--- src/rtl/colector_rr6_if.sv ---
// Bundle of the six lane inputs and the merged, handshaked output of the lane collector.
// The slave modport is the collector's view; master is the driver/observer side.
interface colector_rr6_if;
  logic [7:0] dataIn0, dataIn1, dataIn2, dataIn3, dataIn4, dataIn5;
  logic       validIn0, validIn1, validIn2, validIn3, validIn4, validIn5;
  logic       ready_out;
  logic       clear_ovf;
  logic [7:0] dataOut;
  logic [2:0] laneOut;
  logic       validOut;
  logic [5:0] full;
  logic [5:0] overflow;

  modport master (
    output dataIn0, dataIn1, dataIn2, dataIn3, dataIn4, dataIn5,
    output validIn0, validIn1, validIn2, validIn3, validIn4, validIn5,
    output ready_out, clear_ovf,
    input  dataOut, laneOut, validOut, full, overflow
  );

  modport slave (
    input  dataIn0, dataIn1, dataIn2, dataIn3, dataIn4, dataIn5,
    input  validIn0, validIn1, validIn2, validIn3, validIn4, validIn5,
    input  ready_out, clear_ovf,
    output dataOut, laneOut, validOut, full, overflow
  );
endinterface

--- src/rtl/colector_rr6.sv ---
// Six-lane byte collector: per-lane FIFOs merged by a round-robin arbiter into one
// valid/ready byte stream tagged with its source lane; bytes hitting a full lane are dropped.
module colector_rr6 #(
  parameter int unsigned DEPTH = 4
) (
  input logic           clk_1,
  input logic           reset,
  colector_rr6_if.slave bus
);

  localparam int unsigned NL = 6;
  localparam int unsigned AW = $clog2(DEPTH);
  localparam int unsigned PW = AW + 1;
  localparam logic [PW-1:0] DepthCnt = PW'(DEPTH);

  logic [7:0]    din [NL];
  logic [NL-1:0] vin;

  logic [7:0]    mem [NL][DEPTH];
  logic [PW-1:0] wr_q [NL];
  logic [PW-1:0] wr_d [NL];
  logic [PW-1:0] rd_q [NL];
  logic [PW-1:0] rd_d [NL];
  logic [PW-1:0] cnt  [NL];

  logic [NL-1:0] nonempty, is_full, pop, accept, drop;
  logic [NL-1:0] ovf_q, ovf_d;
  logic [2:0]    last_q, last_d, grant, cand;
  logic          any, can_load, load;
  logic [7:0]    head;
  logic [7:0]    data_q, data_d;
  logic [2:0]    lane_q, lane_d;
  logic          valid_q, valid_d;

  assign din[0] = bus.dataIn0;
  assign din[1] = bus.dataIn1;
  assign din[2] = bus.dataIn2;
  assign din[3] = bus.dataIn3;
  assign din[4] = bus.dataIn4;
  assign din[5] = bus.dataIn5;
  assign vin = {bus.validIn5, bus.validIn4, bus.validIn3,
                bus.validIn2, bus.validIn1, bus.validIn0};

  always_comb begin
    for (int unsigned k = 0; k < NL; k++) begin
      cnt[k]      = wr_q[k] - rd_q[k];
      nonempty[k] = (cnt[k] != '0);
      is_full[k]  = (cnt[k] == DepthCnt);
    end
  end

  // Search starts one past the last grant so every busy lane is served within six grants.
  always_comb begin
    grant = last_q;
    cand  = '0;
    any   = 1'b0;
    for (int unsigned i = 1; i <= NL; i++) begin
      cand = 3'((32'(last_q) + i) % NL);
      if (!any && nonempty[cand]) begin
        grant = cand;
        any   = 1'b1;
      end
    end
  end

  assign can_load = !valid_q || bus.ready_out;
  assign load     = can_load && any;
  assign pop      = load ? (NL'(1) << grant) : '0;
  assign head     = mem[grant][rd_q[grant][AW-1:0]];

  // A full lane still takes a byte when it is being popped on the same edge.
  assign accept = vin & (~is_full | pop);
  assign drop   = vin & ~accept;
  assign ovf_d  = (bus.clear_ovf ? '0 : ovf_q) | drop;

  always_comb begin
    for (int unsigned k = 0; k < NL; k++) begin
      wr_d[k] = wr_q[k] + PW'(accept[k]);
      rd_d[k] = rd_q[k] + PW'(pop[k]);
    end
  end

  always_comb begin
    data_d  = data_q;
    lane_d  = lane_q;
    valid_d = valid_q;
    last_d  = last_q;
    if (can_load) begin
      if (any) begin
        data_d  = head;
        lane_d  = grant;
        valid_d = 1'b1;
        last_d  = grant;
      end else begin
        valid_d = 1'b0;
      end
    end
  end

  always_ff @(posedge clk_1 or posedge reset) begin
    if (reset) begin
      for (int unsigned k = 0; k < NL; k++) begin
        wr_q[k] <= '0;
        rd_q[k] <= '0;
      end
      ovf_q   <= '0;
      last_q  <= 3'd5;
      data_q  <= '0;
      lane_q  <= '0;
      valid_q <= 1'b0;
    end else begin
      for (int unsigned k = 0; k < NL; k++) begin
        wr_q[k] <= wr_d[k];
        rd_q[k] <= rd_d[k];
      end
      ovf_q   <= ovf_d;
      last_q  <= last_d;
      data_q  <= data_d;
      lane_q  <= lane_d;
      valid_q <= valid_d;
    end
  end

  // Storage needs no reset: the pointers alone decide what is readable.
  always_ff @(posedge clk_1) begin
    for (int unsigned k = 0; k < NL; k++) begin
      if (accept[k]) begin
        mem[k][wr_q[k][AW-1:0]] <= din[k];
      end
    end
  end

  assign bus.dataOut  = data_q;
  assign bus.laneOut  = lane_q;
  assign bus.validOut = valid_q;
  assign bus.full     = is_full;
  assign bus.overflow = ovf_q;

endmodule

--- src/flat_wrapper.sv ---
// flat-port wrapper written by rule: the top's interface ports become plain ports
module colector_rr6_flat 
#(
  parameter int unsigned DEPTH = 4
)
  (clk_1, reset, bus_dataIn0, bus_dataIn1, bus_dataIn2, bus_dataIn3, bus_dataIn4, bus_dataIn5, bus_validIn0, bus_validIn1, bus_validIn2, bus_validIn3, bus_validIn4, bus_validIn5, bus_ready_out, bus_clear_ovf, bus_dataOut, bus_laneOut, bus_validOut, bus_full, bus_overflow);
  colector_rr6_if bus_i ();
  input logic clk_1;
  input logic reset;
  input wire logic [$bits(bus_i.dataIn0)-1:0] bus_dataIn0;
  input wire logic [$bits(bus_i.dataIn1)-1:0] bus_dataIn1;
  input wire logic [$bits(bus_i.dataIn2)-1:0] bus_dataIn2;
  input wire logic [$bits(bus_i.dataIn3)-1:0] bus_dataIn3;
  input wire logic [$bits(bus_i.dataIn4)-1:0] bus_dataIn4;
  input wire logic [$bits(bus_i.dataIn5)-1:0] bus_dataIn5;
  input wire logic [$bits(bus_i.validIn0)-1:0] bus_validIn0;
  input wire logic [$bits(bus_i.validIn1)-1:0] bus_validIn1;
  input wire logic [$bits(bus_i.validIn2)-1:0] bus_validIn2;
  input wire logic [$bits(bus_i.validIn3)-1:0] bus_validIn3;
  input wire logic [$bits(bus_i.validIn4)-1:0] bus_validIn4;
  input wire logic [$bits(bus_i.validIn5)-1:0] bus_validIn5;
  input wire logic [$bits(bus_i.ready_out)-1:0] bus_ready_out;
  input wire logic [$bits(bus_i.clear_ovf)-1:0] bus_clear_ovf;
  output wire logic [$bits(bus_i.dataOut)-1:0] bus_dataOut;
  output wire logic [$bits(bus_i.laneOut)-1:0] bus_laneOut;
  output wire logic [$bits(bus_i.validOut)-1:0] bus_validOut;
  output wire logic [$bits(bus_i.full)-1:0] bus_full;
  output wire logic [$bits(bus_i.overflow)-1:0] bus_overflow;
  assign bus_i.dataIn0 = bus_dataIn0;
  assign bus_i.dataIn1 = bus_dataIn1;
  assign bus_i.dataIn2 = bus_dataIn2;
  assign bus_i.dataIn3 = bus_dataIn3;
  assign bus_i.dataIn4 = bus_dataIn4;
  assign bus_i.dataIn5 = bus_dataIn5;
  assign bus_i.validIn0 = bus_validIn0;
  assign bus_i.validIn1 = bus_validIn1;
  assign bus_i.validIn2 = bus_validIn2;
  assign bus_i.validIn3 = bus_validIn3;
  assign bus_i.validIn4 = bus_validIn4;
  assign bus_i.validIn5 = bus_validIn5;
  assign bus_i.ready_out = bus_ready_out;
  assign bus_i.clear_ovf = bus_clear_ovf;
  assign bus_dataOut = bus_i.dataOut;
  assign bus_laneOut = bus_i.laneOut;
  assign bus_validOut = bus_i.validOut;
  assign bus_full = bus_i.full;
  assign bus_overflow = bus_i.overflow;
  colector_rr6 #(.DEPTH(DEPTH)) u_core (.clk_1(clk_1), .reset(reset), .bus(bus_i));
endmodule
--- config.mk ---
export PLATFORM = asap7
export DESIGN_NAME = colector_rr6_flat
export DESIGN_NICKNAME = d
export VERILOG_FILES = /design/src/rtl/colector_rr6_if.sv /design/src/rtl/colector_rr6.sv /design/src/flat_wrapper.sv
export SDC_FILE = /design/constraint.sdc
export NUM_CORES = 1
export LEC_CHECK = 0
export BUFFER_PORTS_ARGS = -buffer_cell BUFx2_ASAP7_75t_R
export CAP_MARGIN = 0
export CORE_MARGIN = 1.5
export CORE_UTILIZATION = 25
export CORNER = TC
export CTS_CLUSTER_DIAMETER = 15
export DETAILED_ROUTE_END_ITERATION = 16
export GPL_TIMING_DRIVEN = 0
export PLACE_DENSITY = 0.48
export SLEW_MARGIN = 20
export SYNTH_ARGS = -nofsm -noshare
export SYNTH_HDL_FRONTEND = slang
export SYNTH_SLANG_ARGS = --single-unit
--- constraint.sdc ---
# times in ps, capacitances in fF
create_clock -name clk_1 -period 1510 [get_ports clk_1]
set_input_delay 377.5 -clock clk_1 [delete_from_list [all_inputs] [get_ports clk_1]]
set_output_delay 377.5 -clock clk_1 [all_outputs]
set_load 2 [all_outputs]
==> results of run 1 <==
## worst max-delay path, cell delays in order (launching register included)
cell and delay (ps):
DFFASRHQNx1 56, BUFx3 32, XOR2x2 35, OR3x1 41
INVx1 16, BUFx2 24
## cell usage after synthesis (3+ instances only)
cell type,number,area [um^2]
OA211x2,76,8.86
OA221x2,6,1.40
BUFx2,42,3.06
AND2x2,26,2.27
DFFASRHQNx1,56,21.2
AOI21x1,13,1.52
NOR2x1,59,5.16
AO211x2,6,1.40
OAI21x1,17,1.98
XOR2x2,36,5.77
AOI221x1,4,0.816
BUFx3,30,2.62
AO32x1,10,1.17
BUFx4f,6,0.700
AND3x1,42,3.67
NAND2x1,232,20.3
OR3x1,43,3.76
OA31x2,5,1.09
OR2x2,15,1.31
BUFx6f,19,2.77
AO221x1,8,1.17
BUFx12f,8,2.10
AO21x1,94,8.22
AND4x1,10,1.02
INVx1,122,5.34
XNOR2x2,27,4.33
DFFHQNx1,192,56.0
AOI22x1,3,0.437
AND5x1,3,0.350
NOR3x1,3,0.481
OR4x1,33,3.37
OA21x2,184,18.8
AND2x4,5,0.729
## worst paths after layout
check | from | to | slack (ps) | cells after the start
worst max-delay path | u_core.rd_q[6]$_DFF_PP0_ | bus_full[3] | 838 | 5
worst min-delay path | u_core.bus.laneOut[0]$_DFFE_PP0P_ | u_core.bus.laneOut[0]$_DFFE_PP0P_ | 58 | 1
worst max register to register | u_core.wr_q[3]$_DFF_PP0_ | u_core.wr_q[14]$_DFF_PP0_ | 887 | 13
worst min register to register | u_core.bus.laneOut[0]$_DFFE_PP0P_ | u_core.bus.laneOut[0]$_DFFE_PP0P_ | 58 | 1
max in group asynchronous | reset | u_core.bus.overflow[2]$_DFF_PP0_ | 1096 | 4
min in group asynchronous | reset | u_core.bus.laneOut[1]$_DFFE_PP0P_ | 307 | 2
## area by class of cell
class | instances | area, um^2
Tap cell | 258 | 7.52
Buffer | 105 | 11.3
Multi-Input combinational cell | 977 | 102
Tie cell | 56 | 2.45
Clock buffer | 23 | 5.80
Timing Repair Buffer | 83 | 6.49
Fill cell | 3609 | 559
Inverter | 125 | 5.55
Clock inverter | 7 | 1.22
Sequential cell | 248 | 77.2
## state kept, by name (all words and copies together), names as in the netlist
name,count
u_core.bus.laneOut,3
u_core.last_q,2
u_core.bus.overflow,6
u_core.mem,192
u_core.rd_q,18
u_core.bus.validOut,1
u_core.wr_q,18
u_core.bus.dataOut,8
## layer usage
metal	wire length [um]	track usage, %	vias up
M1	-	-	5187
M2	2290	15.4	7919
M3	2570	13.1	569
M4	345	1.39	89
M5	169	1.54	0
M6	0	0	0
M7	0	0	-
## metrics by stage
step	util, %	std cells	setup slack, ps
after floorplan	-	1511	889
after global placement	27.2	1850	820
after detailed placement	27.3	1852	819
after CTS	28.2	1882	829
after global routing	28.2	1882	825
final	28.2	1882	838
## cell families (layout without fill, tap and decap cells)
| kind of cell | Yosys count | after routing | synth area share (%) |
|---|---|---|---|
| and+or+nand+nor | 479 | 479 | 22.2 |
| AOI/OAI and AO/OA | 435 | 435 | 24.6 |
| DFF | 248 | 248 | 39.4 |
| buffers and inverters | 230 | 343 | 8.57 |
| xor gates and xnor gates | 63 | 63 | 5.16 |
| other | 1 | 56 | 0.0223 |
==> impl_metrics.ini, run 1 <==
[status]
outcome = complete, no violations

[clocking]
clockBufferDepth = 3
clk_pin_slew_ps = 17
numCtsBuffers = 17
ctsHoldBuffers = 0
cts_resized = 0
cts_tree = built
insertion_delay_ps = 90
root_buffer = BUFx8
clock-sinks = 248
cts_setup_buffers = 0
htreeDepth = 1

[timing]
setup_viol = 0
period_share_pct = 44.5
maxSlewViolCount = 0
period_needed_ps = 672
rsz0062_at_grt = no
finalHoldViolCount = 0
worst-slew-pin-transition_ps = 102
clock.fmax_ghz = 1.49
hold_ws_ps = 58.4
tns_ps = 0
finalClockSkew_ps = 9.29
maxSlewHeadroom_pct = 68.2

[grt]
grt_pass1_wl_mm = 7.61
track_usage_pct = 6.49
grt_pass1_vias = 12117
grt_max_degree = 24
grt_overflow = 0

[critical_path]
start_kind = flop
required_ps = 1133
crit_path_max_fanout = 8
criticalPathCategory = flop to output port
critical_path_arrival_ps = 295
cp-end-kind = output port

[placed_design]
globalplace.congestion = 0.589
post_dp_cell_area_um2 = 212
port_buffers = 81
post-dp-hpwl_mm = 4.19

[cells_and_area]
mostFrequentLayoutCell = NAND2x1
layout.nets = 1671
final_cell_mix = NAND2x1 (232), DFFHQNx1 (192), OA21x2 (184)
drive_gt1_share_pct = 38.2
num_antenna_cells = 0
final_cell_area_um2 = 219
area_growth_pct = 12.0

[synthesis]
synthCells = 1456
synth-async-reset-ratio_pct = 22.6
synth_flop_cell = DFFHQNx1
yosysWarnings = 3
seq_area_frac_synth_pct = 39.4
ys_seq_elements = 248
synthDistinctLibCells = 50
synth.avg_cell_area_um2 = 0.135
netlist_area_um2 = 196

[flow_run]
max_cap_viol_count = 0

[drt]
wl_per_cell_um = 2.86
viasPerCell = 7.31
routed_wl_mm = 5.38
via_count = 13764
drt_iter0_markers = 303
remaining_drc_errors = 0
drtAntennaViolNets = 0
drtPass1Iterations = 5

[worst_hold_path]
holdCritPathClass = flop to flop

[floorplan]
start_util_pct = 25.2
die_w_um = 31.0
ios = 82
die_area_um2 = 961
chipHeight_um = 31.0
std_cell_rows = 103
core_um2 = 778
Power of run 1 is left out: the tool's default activity adds up to more than one toggle a clock period on the data nets, which glitch-free logic cannot reach.
==> run 2, diff against run 1 <==
PLACE_DENSITY = 0.49   (was 0.48)
clock period = 615 ps   (was 1510 ps; I/O delays follow)
==> impl_metrics.ini, run 2 (synthesis results as in run 1) <==
[cells_and_area]
final_cell_mix = NAND2x1 (232), DFFHQNx1 (192), OA21x2 (184)
mostFrequentLayoutCell = NAND2x1
final_cell_area_um2 = 220
drive_gt1_share_pct = 39.0
layout.nets = 1683
largest_register_ffs = 192
num_antenna_cells = 0
nFillCells = 3582
area_growth_pct = 12.5

[status]
outcome = complete, no violations

[critical_path]
criticalPathCategory = flop to flop
worstReg2RegStart = u_core.last_q[0]$_DFFE_PP1P_
path_buf_inv = 5
critical_path_arrival_ps = 676
reg2reg_to = u_core.wr_q[17]$_DFF_PP0_
cp_cell_sequence = BUFx6f -> INVx2 -> BUFx3 -> OR4x1 -> OA211x2 -> AO221x1 -> OR5x1 -> AO21x2 -> AND2x4 -> AO21x2 -> OA21x2 -> OR4x1 -> BUFx6f -> BUFx12f -> XOR2x2
critPathMaxStageDelay_ps = 59
crit_path_max_fanout = 10
start_kind = flop
r2r_cells = 15
required_ps = 683
cp_slowest_cell = DFFASRHQNx1
cp-end-kind = flop
critical_path.top_delay_family = compound AO/OA/AOI/OAI gates
reg2reg_slack_ps = 7

[floorplan]
core_um2 = 778
ios = 82
die_area_um2 = 961
chipHeight_um = 31.0
die_w_um = 31.0
std_cell_rows = 103
start_util_pct = 25.2

[clocking]
clock-sinks = 248
cts_tree = built
clk_pin_slew_ps = 16
ctsHoldBuffers = 0
numCtsBuffers = 16
root_buffer = BUFx8
clockBufferDepth = 3
insertion_delay_ps = 88
htreeDepth = 1

[flow_run]
max_cap_viol_count = 0

[timing]
finalClockSkew_ps = 9.45
worst-slew-pin-transition_ps = 92.8
maxSlewHeadroom_pct = 71.0
hold_ws_ps = 59.8
period_needed_ps = 608
clock.fmax_ghz = 1.64
maxSlewViolCount = 0
period_share_pct = 98.9
setup_viol = 0
finalHoldViolCount = 0

[drt]
wl_per_cell_um = 2.77
drtAntennaViolNets = 0
remaining_drc_errors = 0
viasPerCell = 7.24
routed_wl_mm = 5.24
drtPass1Iterations = 5
via_count = 13709
drt_iter0_markers = 343

[placed_design]
post-dp-hpwl_mm = 4.15
port_buffers = 81
globalplace.congestion = 0.598
post_dp_cell_area_um2 = 212

[grt]
grt_pass1_wl_mm = 7.64
track_usage_pct = 6.47
grt_pass1_vias = 12183
grt_max_degree = 24
grt_overflow = 0

[worst_hold_path]
hold_end = u_core.bus.laneOut[0]$_DFFE_PP0P_
holdCritPathClass = flop to flop
hold_depth = 1
min_from = u_core.bus.laneOut[0]$_DFFE_PP0P_
-- run 2: through the flow --
| step | setup WS, ps | util, % | setup TNS, ps | std cells |
|---|---|---|---|---|
| floorplan | 59.7 | - | 0 | 1511 |
| global placement | -0.192 | 27.2 | -0.192 | 1850 |
| detailed placement | -0.875 | 27.3 | -1.85 | 1852 |
| CTS | 7.94 | 28.2 | 0 | 1885 |
| global route | -0.0943 | 28.3 | -0.0943 | 1893 |
| finish | 6.77 | 28.3 | 0 | 1893 |
-- run 2: what timing repair did --
item	CTS	global route
resized for setup	0	12
cloned	0	0
setup endpoints to repair	11	50
setup buffers	5	17
pin swaps	0	12
-- run 2: layout make-up --
class / count / area [um^2] / share of cell area (%)
multi-input cells: 977 / 102 / 46.3
flip-flops and latches: 248 / 77.2 / 35.0
plain buffers: 96 / 10.5 / 4.77
repair buffers: 105 / 8.41 / 3.82
well taps: 258 / 7.52 / 3.41
clock buffers: 23 / 6.02 / 2.73
inverters: 125 / 5.55 / 2.52
tie cells: 56 / 2.45 / 1.11
clock inverters: 5 / 0.700 / 0.317
-- run 2: worst max path at each step --
| stage | startpoint | to | cells after the start |
|---|---|---|---|
| 2_1_floorplan | u_core.wr_q[3]$_DFF_PP0_ | u_core.wr_q[17]$_DFF_PP0_ | 13 |
| 3_3_place_gp | u_core.wr_q[3]$_DFF_PP0_ | u_core.mem[1][15]$_DFFE_PP_ | 14 |
| 3_5_place_dp | u_core.wr_q[3]$_DFF_PP0_ | u_core.mem[1][31]$_DFFE_PP_ | 14 |
| 4_1_cts | u_core.last_q[0]$_DFFE_PP1P_ | u_core.mem[1][15]$_DFFE_PP_ | 16 |
| 5_1_grt | u_core.rd_q[3]$_DFF_PP0_ | u_core.mem[4][6]$_DFFE_PP_ | 15 |
| 6_report | u_core.last_q[0]$_DFFE_PP1P_ | u_core.wr_q[17]$_DFF_PP0_ | 15 |
-- run 2: worst reg2reg max path, stage by stage, from the launching register on --
cell and delay, ps:
DFFASRHQNx1 59, BUFx6f 24, INVx2 14, BUFx3 30
OR4x1 47, OA211x2 45, AO221x1 36, OR5x1 55
AO21x2 40, AND2x4 30, AO21x2 36, OA21x2 37
OR4x1 44, BUFx6f 24, BUFx12f 33, XOR2x2 37
-- run 2: per-layer routing --
metal | up-vias | GRT usage, % | part of all wire, % | routed length [um]
M1 | 5209 | - | - | -
M2 | 7821 | 15.6 | 42 | 2200
M3 | 585 | 13.1 | 48 | 2520
M4 | 92 | 1.19 | 6.4 | 337
M5 | 2 | 1.53 | 3.4 | 176
M6 | 0 | 0 | 0 | 0
M7 | - | 0 | 0 | 0
Power of run 2 is left out for the same reason.
==> run 3, diff against run 2 <==
PLACE_DENSITY = default   (was 0.49)
==> impl_metrics.ini, run 3 (synthesis results as in run 1) <==
[status]
outcome = complete, no violations

[drt]
remaining_drc_errors = 0
dr_wl_m3_mm = 2.39
routed_wl_mm = 5.07
drtAntennaViolNets = 0
drt_iter0_markers = 281
wirelength_m2_mm = 2.01
via_count = 13943
wl_per_cell_um = 2.68
viasPerCell = 7.38
drtPass1Iterations = 4
wl_m4_um = 450

[worst_hold_path]
hold_depth = 1
hold_end = u_core.bus.laneOut[0]$_DFFE_PP0P_
min_from = u_core.bus.laneOut[0]$_DFFE_PP0P_
holdCritPathClass = flop to flop

[critical_path]
critPathMaxStageDelay_ps = 60
cp_cell_sequence = BUFx4f -> XOR2x2 -> OR4x1 -> OA211x2 -> AO221x1 -> OR5x1 -> AO21x2 -> AND2x4 -> AO21x2 -> OA21x2 -> OR4x1 -> BUFx6f -> BUFx12f -> XOR2x2
r2r_cells = 14
criticalPathCategory = flop to flop
worstReg2RegStart = u_core.rd_q[3]$_DFF_PP0_
cp_slowest_cell = DFFASRHQNx1
reg2reg_to = u_core.wr_q[5]$_DFF_PP0_
cp-end-kind = flop
critical_path_arrival_ps = 676
required_ps = 685
reg2reg_slack_ps = 9
start_kind = flop
crit_path_max_fanout = 10

[clocking]
insertion_delay_ps = 88
numCtsBuffers = 15
ctsHoldBuffers = 0
clk_pin_slew_ps = 20
cts_tree = built
root_buffer = BUFx8
clock-sinks = 248
htreeDepth = 1
clockBufferDepth = 3

[floorplan]
die_w_um = 31.0
die_area_um2 = 961
chipHeight_um = 31.0
std_cell_rows = 103
ios = 82
start_util_pct = 25.2
core_um2 = 778

[cells_and_area]
drive_gt1_share_pct = 38.8
regArea_um2 = 77.2
num_antenna_cells = 0
final_cell_mix = NAND2x1 (232), DFFHQNx1 (192), OA21x2 (184)
nFillCells = 3464
largest_register_ffs = 192
layout.nets = 1681
area_growth_pct = 12.5
mostFrequentLayoutCell = NAND2x1
multi_input_area_um2 = 102

[timing]
finalClockSkew_ps = 11.0
setup_viol = 0
worst-slew-pin-transition_ps = 84.9
clock.fmax_ghz = 1.65
rsz0062_at_grt = yes
maxSlewHeadroom_pct = 73.5
maxSlewViolCount = 0
period_share_pct = 98.5
finalHoldViolCount = 0
tns_ps = 0
period_needed_ps = 606

[grt]
grt_overflow = 0
grt_pass1_vias = 12250
track_usage_pct = 6.14
grt_max_degree = 25
grt_pass1_wl_mm = 7.35

[flow_run]
max_cap_viol_count = 0

[placed_design]
port_buffers = 81
post-dp-hpwl_mm = 4.00
globalplace.congestion = 0.581
[run 3: changes by cell type in the layout (fill, tap and decap cells not counted), moves of 2 or more]
cell / change
BUFx4f: +6
OR3x1: +2
BUFx3: -4
BUFx12f: -2
BUFx6f: -2
OR3x2: -2
[run 3: worst max-delay path by stage]
stage,from,endpoint,slack [ps],cells past startpoint
after global routing,u_core.rd_q[3]$_DFF_PP0_,u_core.wr_q[5]$_DFF_PP0_,-2,14
after floorplan,u_core.wr_q[3]$_DFF_PP0_,u_core.wr_q[17]$_DFF_PP0_,60,13
after CTS,u_core.wr_q[3]$_DFF_PP0_,u_core.wr_q[14]$_DFF_PP0_,0.2,13
after global placement,u_core.wr_q[3]$_DFF_PP0_,u_core.mem[1][15]$_DFFE_PP_,7,14
final,u_core.rd_q[3]$_DFF_PP0_,u_core.wr_q[5]$_DFF_PP0_,9,14
after detailed placement,u_core.wr_q[3]$_DFF_PP0_,u_core.mem[1][15]$_DFFE_PP_,7,14
[run 3: layer usage]
metal / up-vias / share of wire (%) / GRT usage (%)
M6: 0 / 0 / 0
M5: 0 / 4.3 / 1.84
M4: 98 / 8.9 / 1.43
M3: 747 / 47 / 12.2
M7: - / 0 / 0
M2: 7895 / 40 / 14.4
M1: 5203 / - / -
[run 3: area by class of cell]
class                      instances  area share [%]
clock inverter                     4           0.298
multi-input combinational        977            46.3
inverter                         125            2.52
buffer                           105            5.11
sequential                       248            35.0
tap                              258            3.41
clock buffer                      22            2.67
tie                               56            1.11
timing repair buffer              95            3.50
[run 3: what timing repair did]
item,4_1_cts,5_1_grt
setup endpoints to repair,0,78
gates resized for setup,0,7
endpoints found under the hold margin,0,0
setup buffers,0,12
[run 3: metrics by stage]
step / util, % / instances / hold WS (ps) / area, um^2 / setup slack, ps
after global routing: 28.3 / 1890 / 64.2 / 220 / -2.22
after global placement: 27.2 / 1850 / 62.6 / 212 / 6.79
after detailed placement: 27.3 / 1852 / 62.0 / 212 / 6.61
after CTS: 28.1 / 1878 / 61.5 / 219 / 0.166
after floorplan: - / 1511 / 56.1 / 198 / 59.7
final: 28.3 / 1890 / 60.4 / 220 / 8.99
[run 3: worst max-delay path: cells and delay by family (launching register included)]
kind / cells / cell delay, ps
buf+inv: 3 / 75
xor+xnor: 2 / 69
simple gates: 4 / 176
compound gates: 5 / 192
flops: 1 / 60
Power of run 3 is left out for the same reason.
